--- src/rtl/lcd_bus_reader.sv ---
// lcd_bus_reader: timed HD44780 read cycles (busy flag or data) with optional busy-poll and bus request/grant
// Ports: iCLK/iRST_N clock and async active-low reset; iStart/iRS/iPoll command (latched in IDLE);
// oBUS_REQ/iBUS_GNT bus handshake; LCD_DATA read bus; oLCD_RW/oLCD_EN/oLCD_RS registered strobes;
// oData/oBF last sample and busy flag; oDone/oErr completion pulse and status; oBusy not idle.
module lcd_bus_reader #(
  parameter int T_AS      = 3,
  parameter int T_PW      = 12,
  parameter int T_H       = 2,
  parameter int T_GAP     = 8,
  parameter int MAX_POLLS = 255
) (
  input  logic       iCLK,
  input  logic       iRST_N,
  input  logic       iStart,
  input  logic       iRS,
  input  logic       iPoll,
  output logic       oBUS_REQ,
  input  logic       iBUS_GNT,
  input  logic [7:0] LCD_DATA,
  output logic       oLCD_RW,
  output logic       oLCD_EN,
  output logic       oLCD_RS,
  output logic [7:0] oData,
  output logic       oBF,
  output logic       oDone,
  output logic       oErr,
  output logic       oBusy
);
  typedef enum logic [2:0] {IDLE, REQ, SETUP, EN_HI, HOLD, GAP, DONE} state_t;
  state_t state, state_n;
  logic [7:0] cnt, cnt_n, pcnt, pcnt_n, data, data_n;
  logic req, req_n, rw, rw_n, en, en_n, rs, rs_n, bf, bf_n, done, done_n, err, err_n, poll, poll_n;
  logic active, last, again;
  assign active = state inside {SETUP, EN_HI, HOLD, GAP};
  assign last = cnt == 8'd0;
  // Poll count never exceeds MAX_POLLS-1, so it cannot wrap.
  assign again = poll && bf && ((9'(pcnt) + 9'd1) < 9'(MAX_POLLS));
  always_comb begin
    state_n = state;
    cnt_n = active ? cnt - 8'd1 : cnt;
    pcnt_n = pcnt;
    data_n = data;
    req_n = req;
    rw_n = rw;
    en_n = en;
    rs_n = rs;
    bf_n = bf;
    done_n = 1'b0;
    err_n = err;
    poll_n = poll;
    case (state)
      IDLE: if (iStart) begin
        state_n = REQ;
        req_n = 1'b1;
        rs_n = iRS;
        poll_n = iPoll & ~iRS;
        pcnt_n = 8'd0;
      end
      REQ: if (iBUS_GNT) begin
        state_n = SETUP;
        rw_n = 1'b1;
        cnt_n = 8'(T_AS - 1);
      end
      SETUP: if (last) begin
        state_n = EN_HI;
        en_n = 1'b1;
        cnt_n = 8'(T_PW - 1);
      end
      EN_HI: if (last) begin
        state_n = HOLD;
        en_n = 1'b0;
        data_n = LCD_DATA;
        bf_n = rs ? bf : LCD_DATA[7];
        cnt_n = 8'(T_H - 1);
      end
      HOLD: if (last) begin
        state_n = GAP;
        rw_n = 1'b0;
        cnt_n = 8'(T_GAP - 1);
      end
      GAP: if (last) begin
        state_n = again ? SETUP : DONE;
        rw_n = again;
        pcnt_n = again ? pcnt + 8'd1 : pcnt;
        cnt_n = again ? 8'(T_AS - 1) : 8'd0;
        req_n = again;
        done_n = ~again;
        err_n = again ? err : poll && bf;
      end
      DONE: state_n = IDLE;
      default: state_n = IDLE;
    endcase
    // Losing the grant mid-cycle abandons the read with an error.
    if (active && !iBUS_GNT) begin
      state_n = DONE;
      en_n = 1'b0;
      rw_n = 1'b0;
      req_n = 1'b0;
      done_n = 1'b1;
      err_n = 1'b1;
      cnt_n = 8'd0;
    end
  end
  always_ff @(posedge iCLK or negedge iRST_N) begin
    if (!iRST_N) begin
      state <= IDLE;
      cnt <= 8'd0;
      pcnt <= 8'd0;
      data <= 8'd0;
      req <= 1'b0;
      rw <= 1'b0;
      en <= 1'b0;
      rs <= 1'b0;
      bf <= 1'b0;
      done <= 1'b0;
      err <= 1'b0;
      poll <= 1'b0;
    end else begin
      state <= state_n;
      cnt <= cnt_n;
      pcnt <= pcnt_n;
      data <= data_n;
      req <= req_n;
      rw <= rw_n;
      en <= en_n;
      rs <= rs_n;
      bf <= bf_n;
      done <= done_n;
      err <= err_n;
      poll <= poll_n;
    end
  end
  assign oBUS_REQ = req;
  assign oLCD_RW = rw;
  assign oLCD_EN = en;
  assign oLCD_RS = rs;
  assign oData = data;
  assign oBF = bf;
  assign oDone = done;
  assign oErr = err;
  assign oBusy = state != IDLE;
endmodule

--- config.mk ---
export PLATFORM = asap7
export DESIGN_NAME = lcd_bus_reader
export DESIGN_NICKNAME = d
export VERILOG_FILES = /design/src/rtl/lcd_bus_reader.sv
export SDC_FILE = /design/constraint.sdc
export NUM_CORES = 1
export LEC_CHECK = 0
export ABC_AREA = 1
export BUFFER_PORTS_ARGS = -buffer_cell BUFx2_ASAP7_75t_R
export CAP_MARGIN = 20
export CORE_ASPECT_RATIO = 2
export CORE_MARGIN = 1.5
export CORE_UTILIZATION = 40
export CORNER = WC
export CTS_CLUSTER_DIAMETER = 10
export DETAILED_ROUTE_END_ITERATION = 16
export GPL_TIMING_DRIVEN = 0
export HOLD_SLACK_MARGIN = 12.0
export PLACE_DENSITY_LB_ADDON = 0.2
export SLEW_MARGIN = 5
export SYNTH_ARGS = -nofsm -noshare
export SYNTH_HDL_FRONTEND = slang
export SYNTH_SLANG_ARGS = --single-unit
--- constraint.sdc ---
# times in ps, capacitances in fF
create_clock -name iCLK -period 550 [get_ports iCLK]
set_clock_uncertainty 5 [all_clocks]
set_input_delay 55 -clock iCLK [delete_from_list [all_inputs] [get_ports iCLK]]
set_output_delay 55 -clock iCLK [all_outputs]
set_load 10 [all_outputs]
# Word-level counts from Yosys, hierarchy flattened

Cells that the tools add are included.

Bits in registers: 35
Input port bits: 14
Output and inout bits: 16
Logic and storage cells: 98

Add/sub/neg operators: 3
$lt $le $gt $ge: 1
Equality and inequality tests: 15
Mux-type cells: 40
Bitwise logic cells: 4
Reduce and logical (&&, ||, !) cells: 23

Operator list:

| operator                                                                      | count |
|---|---|
| 8-bit 2-to-1 mux                                                              | 10 |
| 8-bit one-hot mux with 5 select lines                                         | 1 |
| 3-bit 2-to-1 mux                                                              | 8 |
| 3-bit one-hot mux with 6 select lines                                         | 1 |
| 8-bit one-hot mux with 2 select lines                                         | 1 |
| 1-bit 2-to-1 mux                                                              | 15 |
| 3-bit by 2-bit inequality test with 1-bit output (second input constant)      | 4 |
| 3-bit AND reduction                                                           | 4 |
| 8-bit by 1-bit adder with 9-bit output (second input constant)                | 1 |
| 9-bit by 8-bit less-than comparator with 1-bit output (second input constant) | 1 |
| 3-bit nonzero test                                                            | 3 |
| 8-bit by 1-bit adder with 8-bit output (second input constant)                | 1 |
| 8-bit zero test                                                               | 1 |
| 4-bit AND reduction                                                           | 2 |
| 4-bit nonzero test                                                            | 2 |
| 8-bit by 1-bit subtractor with 8-bit output (second input constant)           | 1 |
| 3-bit by 2-bit == test with 1-bit output (second input constant)              | 2 |
| 3-bit == test (second input constant)                                         | 2 |
| 2-bit inequality test (second input constant)                                 | 3 |
| 3-bit inequality test (second input constant)                                 | 2 |
| 6-bit AND reduction                                                           | 1 |
| 2-bit nonzero test                                                            | 3 |
| 1-bit one-hot mux with 2 select lines                                         | 2 |
| 2-bit AND reduction                                                           | 2 |
| 9 further kinds                                                               | 13 |

# Longest topological paths before layout

Gate-level depths: netlist of run 1.

Depth in word-level cells: 7
Mapped depth: 10
Gate-level depth less buffers: 9

# Worst setup path before layout of run 1

OpenSTA, ideal clock, no wires.

Path type: reg2reg
Start: register state[2]
End: register cnt[7]
Library setup time: 37.3 ps
Arrival time: 420.2 ps
Setup slack: 87.5 ps
Cell stages (with the launch flop): 9
Path buffers: 0
Period minus slack after synthesis: 462.5 ps
Cells stage by stage: DFFASRHQNx1 > INVx1 > NAND2x2 > NAND2x2 > AND2x2 > NAND3x1 > OR3x1 > XNOR2x1 > NOR2x1

Longest elaborated chain between the ends: 6
Elaborated cells on any way between the ends: 15
Classes of those cells: eq/ne (5); mux (8); reduce/logical (2)

Ends and longest elaborated chain:

| element                                                                          | line   | RTL |
|---|---|---|
| from (decl)                                                                      | 30     | `state_t state, state_n;` |
| from (signal assigned)                                                           | 119    | `state <= state_n;` |
| 3-bit by 2-bit == test with 1-bit output / 3-bit == test (equally long branches) | 34, 51 |  |
| 4-bit nonzero test                                                               | 34     | `assign active = state inside {SETUP, EN_HI, HOLD, GAP};` |
| 8-bit 2-to-1 mux                                                                 | 40     | `cnt_n = active ? cnt - 8'd1 : cnt;` |
| 8-bit 2-to-1 mux, on equally long branches                                       | --     |  |
| 8-bit one-hot mux with 5 select lines                                            | 51     | `case (state)` |
| 8-bit 2-to-1 mux *                                                               | 94     | `if (active && !iBUS_GNT) begin` |
| named net cnt_n[7]                                                               | 31     | `logic [7:0] cnt, cnt_n, pcnt, pcnt_n, data, data_n;` |
| to (signal assigned)                                                             | 120    | `cnt <= cnt_n;` |
| to (decl)                                                                        | 31     |  |

The timed path passes the listed nets; every way through them passes the cells marked *.
A chain may end at the register's enable or synchronous reset.

# Worst setup path in the final report of run 1

Start: register state[2]
End: register cnt[4]

Same word-level chain as after synthesis.

==> results of run 1 <==
## flip-flops by register name, summed over array words and instances, names as in the netlist
name,flops
oLCD_RW,1
oLCD_EN,1
oDone,1
oData,8
oLCD_RS,1
cnt,8
pcnt,8
oBUS_REQ,1
oErr,1
state,3
poll,1
oBF,1
## per-stage QoR
| step | cells | hold WS, ps | util |
|---|---|---|---|
| CTS | 403 | 16.29 | 0.5205 |
| finish | 403 | 15.52 | 0.5205 |
| global route | 403 | 19.55 | 0.5205 |
| global placement | 385 | 85.18 | 0.4957 |
| floorplan | 266 | 21.75 | - |
| detailed placement | 385 | 85.52 | 0.4957 |
## power by group through the flow
stage | Sequential [mW] | Clock (mW) | Combinational, mW
3_3_place_gp | 0.100 | 0 | 0.220
5_1_grt | 0.100 | 0.0532 | 0.230
2_1_floorplan | 0.0975 | 0 | 0.189
6_report | 0.0987 | 0.0503 | 0.220
3_5_place_dp | 0.100 | 0 | 0.220
4_1_cts | 0.0988 | 0.0512 | 0.222
## cells in the final DEF (no fill, tap or decap), types with 3 or more instances in the layout
cell                     netlist  layout
AND2x2_ASAP7_75t_R             9       9
AND3x1_ASAP7_75t_R             8       8
AO21x1_ASAP7_75t_R            19      19
AOI21x1_ASAP7_75t_R           15      15
BUFx10_ASAP7_75t_R             0       3
BUFx2_ASAP7_75t_R              2      41
BUFx4_ASAP7_75t_R              0       5
DFFASRHQNx1_ASAP7_75t_R       35      35
INVx1_ASAP7_75t_R             43      43
NAND2x1_ASAP7_75t_R           18      18
NAND2x2_ASAP7_75t_R            4       4
NOR2x1_ASAP7_75t_R            32      32
OA21x2_ASAP7_75t_R             3       3
OAI21x1_ASAP7_75t_R           17      17
OR3x1_ASAP7_75t_R              6       6
TIEHIx1_ASAP7_75t_R            1      35
XOR2x2_ASAP7_75t_R             5       5
## cell usage after synthesis, drive strengths merged
library cell | instances | area (µm²)
OR4 | 1 | 0.1021
AND3 | 8 | 0.6998
OA21 | 3 | 0.3062
BUF | 4 | 0.3791
NOR2 | 33 | 2.945
XOR2 | 5 | 0.8019
NAND3 | 2 | 0.3208
XNOR2 | 2 | 0.3353
OR3 | 6 | 0.5249
AOI21 | 15 | 1.750
OAI21 | 17 | 1.983
NOR3 | 1 | 0.1604
DFFASRHQN | 35 | 13.27
AOI211 | 1 | 0.1750
NAND2 | 22 | 2.158
OR2 | 1 | 0.08748
AO21 | 19 | 1.662
INV | 43 | 1.881
AND4 | 2 | 0.2041
AO22 | 1 | 0.1312
AO221 | 1 | 0.1458
AND2 | 9 | 0.7873
TIEHI | 1 | 0.04374
## final timing paths
kind	to	slack [ps]	cells past startpoint
worst max-delay path	cnt[4]$_DFF_PN0_	40	7
worst min-delay path	state[1]$_DFFE_PN0P_	16	1
worst max register to register	cnt[4]$_DFF_PN0_	40	7
worst min register to register	oLCD_RS$_DFFE_PN0P_	89	1
max in group asynchronous	pcnt[4]$_DFFE_PN0P_	473	1
min in group iCLK	oData[1]$_DFFE_PN0P_	24	3
## area by class of cell
cell class / instances / area share
multi-input combinational: 149 / 0.3925
sequential: 35 / 0.3408
timing repair buffer: 39 / 0.07303
tap: 90 / 0.06742
inverter: 43 / 0.04831
tie: 35 / 0.03933
clock buffer: 8 / 0.02884
buffer: 4 / 0.009738
## layer usage
layer,vias up,part of all wire,routed length [µm]
M4,21,0.040,23
M7,-,0,0
M6,0,0,0
M2,1170,0.34,191
M1,854,-,-
M3,59,0.58,332
M5,0,0.040,23
## cell families after synthesis
family          share of synthesized area
compound gates                     0.1994
xor+xnor                          0.03686
buf+inv                           0.07325
flops                              0.4301
other cells                      0.001418
simple gates                       0.2590
==> metrics.txt, run 1 <==
wire length of the first global-routing pass 970 µm; run status finished clean; clock-pin slew on the worst setup and hold paths 32 ps; cell internal pwr 0.1906 mW; Die X 9.210 µm; number of clock sinks 35; routed via count divided by cell count 5.221; placed cell area 37.08 µm²; setup repair after global routing missed its margin no; crit-path cells INVx1 -> NAND2x2 -> NAND2x2 -> AND2x2 -> INVx1 -> OAI21x1 -> AOI21x1; effective utilization at floorplan 0.4125; arrival time of the worst setup path 551 ps; worst setup slack after layout 39.53 ps; full die area 142.0 µm²; net switching power 0.1780 mW; Area Growth Syn to Fin 26.18%; peak ir drop on the vdd network 1815 µV; Port Buffers 29; CTS tree done; grt total ovfl 0; multi-input gate area in the final layout 15.28 µm²; most used routing layer in global routing M3; achievable frequency 1959 MHz; hold buffer count at cts 10; buffers plus inverters on the worst setup path 2; logic gate share of total power 0.596; nature of the critical path endpoint flop; fraction of layout cells with a size suffix above 1 0.2396; power per unit of standard cell area 9476 mW/mm²; hpwl dp 447.2 µm; number of warnings issued by yosys 1; number of H-tree levels 2; Final Hold Viols 0; register area share after synthesis 0.4301; worst slack at placement 41.20 ps; Critical Setup Path Class reg2reg; total via count in the routed design 2104; number of buffers added by the clock tree synthesis step 5; count of fill cells added during filler insertion 432; y dimension of the die 15.42 µm; register cell area after layout 13.27 µm²; number of max-slew violations in the final report 0; final critical-path share of the clock period 0.9281; portion of total power attributed to sequential cells 0.268; Routed wire per std cell 1.414 µm; Core Footprint 74.80 µm²; normalized max-slew margin 0.2413; buffers from clock root to sink, at most 2; Setup crit start state[2]$_DFFE_PN0P_; number of setup buffers added after CTS 0; initial detailed-routing violation count 38; Mapped Cells 232; M3 layer usage reported by global route 0.1226; total of flip-flops plus latches after synthesis 35; via count of the first global-routing pass 2105; number of top-level pins 30; Ant. Diodes 0; part of the total power dissipated in the clock network 0.136; root buffer cell BUFx4_ASAP7_75t_R; Synth cell types 28; Total Nets Final 326; count of final setup violators 0; total power of the final layout 0.3689 mW; number of nets with antenna violations after routing 0; weighted congestion reported at the end of routability-driven placement 0.5171; max cap viols 0; total iterations of the first detailed-routing run 2; number of rows created at floorplan 45; M4 Use GR 0.01297; static leakage power 358.4 nW; Sw Ratio 0.4824; DRC Markers 0; sort of element at the start of the critical path flop; Least-Margin Pin Slew 242.8 ps; Post-Route WL 570 µm; number of resized instances in the post-cts repair step 0; mean cell area of the mapped netlist 0.1330 µm²; post-route minimum period 510.5 ps; accumulated negative setup slack 0 ps; GR Layer Usage M2 0.09190; clock latency on the worst-skew pair 79 ps; Worst EP required 591 ps; Reg2Reg Launch Point state[2]$_DFFE_PN0P_; final design instance area without fill 38.93 µm²; synthesized cell area 30.85 µm²; kind of cell with the highest combined delay on the critical path simple AND/OR/NAND/NOR gates; GRT Resource Usage Total 0.05217; pin count of the biggest net entering global routing 36; Worst path max stage delay 129 ps; worst-path fanout max 9; Worst Hold Class in2async; CP max stage cell DFFASRHQNx1_ASAP7_75t_R
No activity file was read; power rests on OpenSTA's default activity.
==> run 2: changes to the inputs <==
--- a/config.mk
+++ b/config.mk
@@ -5,7 +5,6 @@
 export SDC_FILE = /design/constraint.sdc
 export NUM_CORES = 1
 export LEC_CHECK = 0
-export ABC_AREA = 1
 export BUFFER_PORTS_ARGS = -buffer_cell BUFx2_ASAP7_75t_R
 export CAP_MARGIN = 20
 export CORE_ASPECT_RATIO = 2
@@ -16,7 +15,6 @@
 export DETAILED_ROUTE_END_ITERATION = 16
 export GPL_TIMING_DRIVEN = 0
 export HOLD_SLACK_MARGIN = 12.0
-export PLACE_DENSITY_LB_ADDON = 0.2
 export SLEW_MARGIN = 5
 export SYNTH_ARGS = -nofsm -noshare
 export SYNTH_HDL_FRONTEND = slang
==> metrics.txt, run 2 <==
run status finished clean; final critical-path share of the clock period 0.8799; Synth cell types 31; cell taking the most area after synthesis DFFASRHQNx1_ASAP7_75t_R; total routed wire length on the M2 layer 200 µm; Core Footprint 72.49 µm²; net switching power 0.1677 mW; effective utilization at floorplan 0.4131; number of resized instances in the post-cts repair step 0; part of the total power dissipated in the clock network 0.137; top post-synthesis cells by count 35 x DFFASRHQNx1_ASAP7_75t_R, 30 x AO21x1_ASAP7_75t_R, 30 x INVx1_ASAP7_75t_R, 17 x AND2x2_ASAP7_75t_R, 16 x AND3x1_ASAP7_75t_R; achievable frequency 2066 MHz; number of max-slew violations in the final report 0; Worst Hold Class in2async; Worst EP required 621 ps; crit-path cells AND4x1 -> BUFx6f -> AND5x2 -> OAI22x1 -> AO21x1 -> AO32x1 -> BUFx3; routed via count divided by cell count 5.654; Reg2Reg Launch Point cnt[0]$_DFF_PN0_; arrival time of the worst setup path 555 ps; fraction of synthesized cell area taken by the top area cell type 0.4430; fraction of layout cells with a size suffix above 1 0.3129; number of top-level pins 30; Critical Setup Path Class reg2reg; power per unit of standard cell area 9942 mW/mm²; CTS tree done; final worst hold slack 13.63 ps; Final Hold Viols 0; hpwl dp 486.9 µm; clock-pin slew on the worst setup and hold paths 34 ps; number of nets with antenna violations after routing 0; Sw Ratio 0.4520; kind of cell with the highest combined delay on the critical path compound AO/OA/AOI/OAI gates; nature of the critical path endpoint flop; Area Growth Syn to Fin 24.59%; Port Buffers 28; accumulated negative setup slack 0 ps; peak ir drop on the vdd network 1957 µV; Routed wire per std cell 1.623 µm; largest cells by area after synthesis DFFASRHQNx1_ASAP7_75t_R 44%, AO21x1_ASAP7_75t_R 8.8%, AND2x2_ASAP7_75t_R 5.0%; cell internal pwr 0.2029 mW; max cap viols 0; logic gate share of total power 0.617; Synth async-reset ratio 1.000; initial detailed-routing violation count 20; total via count in the routed design 2160; CP max stage cell DFFASRHQNx1_ASAP7_75t_R; Worst path max stage delay 128 ps; total iterations of the first detailed-routing run 3; Detail Route M4 WL 27 µm; Ant. Diodes 0; M3 wire len 359 µm; portion of total power attributed to sequential cells 0.246; wire length of the first global-routing pass 992 µm; mean cell area of the mapped netlist 0.1349 µm²; number of rows created at floorplan 44; number of setup buffers added after CTS 0; worst-path fanout max 9; reg2reg path depth 7; number of warnings issued by yosys 1; buffers plus inverters on the worst setup path 2; buffers from clock root to sink, at most 2; y dimension of the die 15.24 µm; highest-count cells in the layout ignoring fill and taps 35 x BUFx2_ASAP7_75t_R, 35 x DFFASRHQNx1_ASAP7_75t_R, 35 x TIEHIx1_ASAP7_75t_R; worst flop-to-flop path endpoint pcnt[7]$_DFFE_PN0P_; Total Nets Final 307; Die X 9.118 µm; sort of element at the start of the critical path flop; clock latency on the worst-skew pair 80 ps; number of buffers added by the clock tree synthesis step 5; Reg2Reg Setup Slack 66 ps; Least-Margin Pin Slew 240.6 ps; number of clock sinks 35; full die area 138.9 µm²; DRC Markers 0; setup repair after global routing missed its margin no; synthesized cell area 29.95 µm²; hold buffer count at cts 2; static leakage power 357.1 nW; GRT Resource Usage Total 0.05753; leading cell type by number of instances after synthesis DFFASRHQNx1_ASAP7_75t_R; count of final setup violators 0; count of fill cells added during filler insertion 422; post-route minimum period 484.0 ps; Post-Route WL 620 µm; root buffer cell BUFx4_ASAP7_75t_R; register area share after synthesis 0.4430; Mapped Cells 222; weighted congestion reported at the end of routability-driven placement 0.5274; via count of the first global-routing pass 2136; grt total ovfl 0; normalized max-slew margin 0.2480; number of H-tree levels 2; total of flip-flops plus latches after synthesis 35; pin count of the biggest net entering global routing 36; predominant post-synthesis flop cell DFFASRHQNx1_ASAP7_75t_R
-- run 2: changes by cell type after synthesis, moves of 8 or more --
cell and change:
NOR2x1_ASAP7_75t_R -25, AO21x1_ASAP7_75t_R +11, AND3x1_ASAP7_75t_R +8, AOI21x1_ASAP7_75t_R -11, INVx1_ASAP7_75t_R -13, AND2x2_ASAP7_75t_R +8
OA21x2_ASAP7_75t_R +8, OAI21x1_ASAP7_75t_R -11
-- run 2: how the worst max path moves through the flow --
stage	slack [ps]	depth (start not counted)	endpoint	startpoint
2_1_floorplan	102	7	pcnt[7]$_DFFE_PN0P_	cnt[0]$_DFF_PN0_
3_3_place_gp	72	7	pcnt[7]$_DFFE_PN0P_	cnt[0]$_DFF_PN0_
4_1_cts	65	7	pcnt[7]$_DFFE_PN0P_	cnt[0]$_DFF_PN0_
3_5_place_dp	71	7	pcnt[7]$_DFFE_PN0P_	cnt[0]$_DFF_PN0_
6_report	66	7	pcnt[7]$_DFFE_PN0P_	cnt[0]$_DFF_PN0_
5_1_grt	47	7	pcnt[7]$_DFFE_PN0P_	cnt[0]$_DFF_PN0_
-- run 2: final cells by class --
cell class,count,area [µm²],share of cell area
multi-input combinational,145,14.35,0.3845
sequential,35,13.27,0.3556
tap,88,2.566,0.06878
timing repair buffer,30,2.187,0.05862
tie,35,1.531,0.04103
inverter,31,1.371,0.03673
clock buffer,8,1.123,0.03009
buffer,10,0.9185,0.02462
-- run 2: cells by family (layout without fill, tap and decap cells) --
| logic type | count (synthesis) | count (layout) | share of synthesized area |
|---|---|---|---|
| other | 1 | 35 | 0.001461 |
| buffers and inverters | 41 | 79 | 0.07644 |
| DFF | 35 | 35 | 0.4430 |
| and+or+nand+nor | 79 | 79 | 0.2463 |
| adders and majority gates | 2 | 2 | 0.008763 |
| AOI/OAI and AO/OA | 59 | 59 | 0.1972 |
| xor gates and xnor gates | 5 | 5 | 0.02678 |
-- run 2: power groups by stage --
stage / registers (mW) / logic, mW / clock network [mW]
2_1_floorplan: 0.0905 / 0.196 / 0
3_3_place_gp: 0.0927 / 0.229 / 0
3_5_place_dp: 0.0929 / 0.229 / 0
4_1_cts: 0.0916 / 0.230 / 0.0519
5_1_grt: 0.0928 / 0.238 / 0.0533
6_report: 0.0914 / 0.229 / 0.0508
-- run 2: layer usage --
metal / vias to the layer above / track usage / part of all wire
M1: 854 / - / -
M6: 0 / 0 / 0
M2: 1207 / 0.1006 / 0.32
M4: 27 / 0.01378 / 0.044
M7: - / 0 / 0
M5: 0 / 0.02623 / 0.052
M3: 72 / 0.1347 / 0.58
-- run 2: worst reg2reg max path, stage by stage, from the launching register on --
cell and delay (ps):
DFFASRHQNx1_ASAP7_75t_R 128, AND4x1_ASAP7_75t_R 64, BUFx6f_ASAP7_75t_R 33, AND5x2_ASAP7_75t_R 77
OAI22x1_ASAP7_75t_R 54, AO21x1_ASAP7_75t_R 46, AO32x1_ASAP7_75t_R 46, BUFx3_ASAP7_75t_R 28
-- run 2: through the flow --
step                instance area [µm²]  std cells    util  setup WS, ps  total power, mW
floorplan                         31.43        256       -         102.4           0.2866
global placement                  36.04        372  0.4972         71.74           0.3216
detailed placement                36.04        372  0.4972         71.40           0.3221
CTS                               37.31        382  0.5147         64.54           0.3739
global route                      37.31        382  0.5147         46.78           0.3845
finish                            37.31        382  0.5147         66.03           0.3709
==> run 3: changes to the inputs <==
--- a/config.mk
+++ b/config.mk
@@ -9,12 +9,13 @@
 export CAP_MARGIN = 20
 export CORE_ASPECT_RATIO = 2
 export CORE_MARGIN = 1.5
-export CORE_UTILIZATION = 40
+export CORE_UTILIZATION = 45
 export CORNER = WC
 export CTS_CLUSTER_DIAMETER = 10
 export DETAILED_ROUTE_END_ITERATION = 16
 export GPL_TIMING_DRIVEN = 0
 export HOLD_SLACK_MARGIN = 12.0
+export PLACE_DENSITY = 0.66
 export SLEW_MARGIN = 5
 export SYNTH_ARGS = -nofsm -noshare
 export SYNTH_HDL_FRONTEND = slang
==> metrics.txt, run 3 (synthesis gave the netlist of run 2 again) <==
run status finished clean; effective utilization at floorplan 0.4614; GR Layer Usage M2 0.1053; final cell count without fillers 378; Critical Setup Path Class reg2reg; sort of element at the start of the critical path flop; number of nets with antenna violations after routing 0; power per unit of standard cell area 9747 mW/mm²; end of the critical path pcnt[7]$_DFFE_PN0P_; number of setup buffers added after CTS 0; via count of the first global-routing pass 2166; share of the core filled with cells in the final layout 0.5692; cell internal pwr 0.1915 mW; part of the total power dissipated in the clock network 0.113; max cap viols 0; net switching power 0.1683 mW; fraction of layout cells with a size suffix above 1 0.3129; root buffer cell BUFx4_ASAP7_75t_R; Setup crit start cnt[0]$_DFF_PN0_; initial detailed-routing violation count 43; most used routing layer in global routing M3; Worst EP required 597 ps; full die area 127.5 µm²; worst slack at placement 71.94 ps; crit-path cells AND4x1 -> BUFx6f -> AND5x2 -> AND2x2 -> AO21x1 -> AO32x1 -> BUFx3; grt total ovfl 0; clock-pin slew on the worst setup and hold paths 36 ps; total via count in the routed design 2232; final worst hold slack 10.12 ps; Reg2Reg Setup Slack 64 ps; number of rows created at floorplan 42; wire length of the first global-routing pass 993 µm; clock latency on the worst-skew pair 81 ps; highest-count cells in the layout ignoring fill and taps 35 x BUFx2_ASAP7_75t_R, 35 x DFFASRHQNx1_ASAP7_75t_R, 35 x TIEHIx1_ASAP7_75t_R; DRC Markers 0; Sw Ratio 0.4673; Post-Route WL 602 µm; Final Hold Viols 0; setup repair after global routing missed its margin no; total iterations of the first detailed-routing run 2; CP max stage cell DFFASRHQNx1_ASAP7_75t_R; worst setup slack after layout 63.65 ps; static leakage power 350.8 nW; Core Footprint 64.91 µm²; Total Nets Final 307; Worst Hold Class in2async; Port Buffers 28; worst flop-to-flop path endpoint pcnt[7]$_DFFE_PN0P_; Die X 8.768 µm; logic gate share of total power 0.633; total power of the final layout 0.3601 mW; count of final setup violators 0; count of placed standard cells including taps 368; y dimension of the die 14.54 µm; portion of total power attributed to sequential cells 0.254; CTS tree done; pin count of the biggest net entering global routing 36; M3 layer usage reported by global route 0.1431; Area Growth Syn to Fin 23.37%; number of buffers added by the clock tree synthesis step 5; hpwl dp 470.8 µm; buffers from clock root to sink, at most 2; count of fill cells added during filler insertion 402; M4 Use GR 0.01700; worst-path fanout max 8; Worst path max stage delay 129 ps; Ant. Diodes 0; GRT Resource Usage Total 0.06061; Reg2Reg Launch Point cnt[0]$_DFF_PN0_; number of max-slew violations in the final report 0; number of clock sinks 35; arrival time of the worst setup path 533 ps; weighted congestion reported at the end of routability-driven placement 0.5264; accumulated negative setup slack 0 ps; placed cell area 35.93 µm²; number of H-tree levels 2; Least-Margin Pin Slew 241.7 ps; number of top-level pins 30; final design instance area without fill 36.95 µm²; nature of the critical path endpoint flop; post-route minimum period 486.4 ps; Routed wire per std cell 1.593 µm; final critical-path share of the clock period 0.8843; reg2reg path depth 7; peak ir drop on the vdd network 5028 µV; achievable frequency 2056 MHz; routed via count divided by cell count 5.905; normalized max-slew margin 0.2447
-- run 3: cell count changes in the layout (fill, tap and decap cells not counted) --
| cell | previous run | this run |
|---|---|---|
| BUFx8_ASAP7_75t_R | 0 | 1 |
| INVx4_ASAP7_75t_R | 0 | 1 |
| INVx5_ASAP7_75t_R | 0 | 1 |
| BUFx10_ASAP7_75t_R | 3 | 0 |
-- run 3: timing repair --
item / CTS / global route
endpoints found under the hold margin: 1 / 0
hold buffers: 2 / 0
gates resized for setup: 0 / 0
-- run 3: power by group through the flow --
stage | Sequential [mW] | Combinational [mW] | Clock, mW
after floorplan | 0.0905 | 0.196 | 0
after global placement | 0.0925 | 0.228 | 0
after detailed placement | 0.0929 | 0.228 | 0
after CTS | 0.0915 | 0.229 | 0.0415
after global routing | 0.0927 | 0.238 | 0.0437
final | 0.0914 | 0.228 | 0.0406
-- run 3: final cells by class --
type	count	area, µm²	area share
buffer	10	0.9185	0.02486
clock buffer	6	0.6853	0.01855
clock inverter	2	0.1895	0.005130
inverter	31	1.371	0.03710
multi-input combinational	145	14.35	0.3883
sequential	35	13.27	0.3591
tap	84	2.449	0.06630
tie	35	1.531	0.04144
timing repair buffer	30	2.187	0.05919
-- run 3: metal layers --
metal | up-vias | share of wire | routed length, µm
M1 | 854 | - | -
M2 | 1263 | 0.33 | 197
M3 | 92 | 0.57 | 343
M4 | 23 | 0.060 | 36
M5 | 0 | 0.042 | 25
M6 | 0 | 0 | 0
M7 | - | 0 | 0
-- run 3: critical path, delay by kind of cell (launching register included) --
family / cells / cell delay [ps]
simple gates: 3 / 192
compound gates: 2 / 70
buf+inv: 2 / 60
flops: 1 / 129
-- run 3: worst min path at each step --
stage | startpoint | endpoint | slack (ps) | depth (start not counted)
finish | iRST_N | oData[2]$_DFFE_PN0P_ | 10 | 1
global route | LCD_DATA[7] | oBF$_DFFE_PN0P_ | 13 | 3
CTS | iRST_N | oData[0]$_DFFE_PN0P_ | 13 | 1
detailed placement | poll$_DFFE_PN0P_ | poll$_DFFE_PN0P_ | 79 | 1
global placement | poll$_DFFE_PN0P_ | poll$_DFFE_PN0P_ | 78 | 1
floorplan | iRST_N | cnt[0]$_DFF_PN0_ | 22 | 0
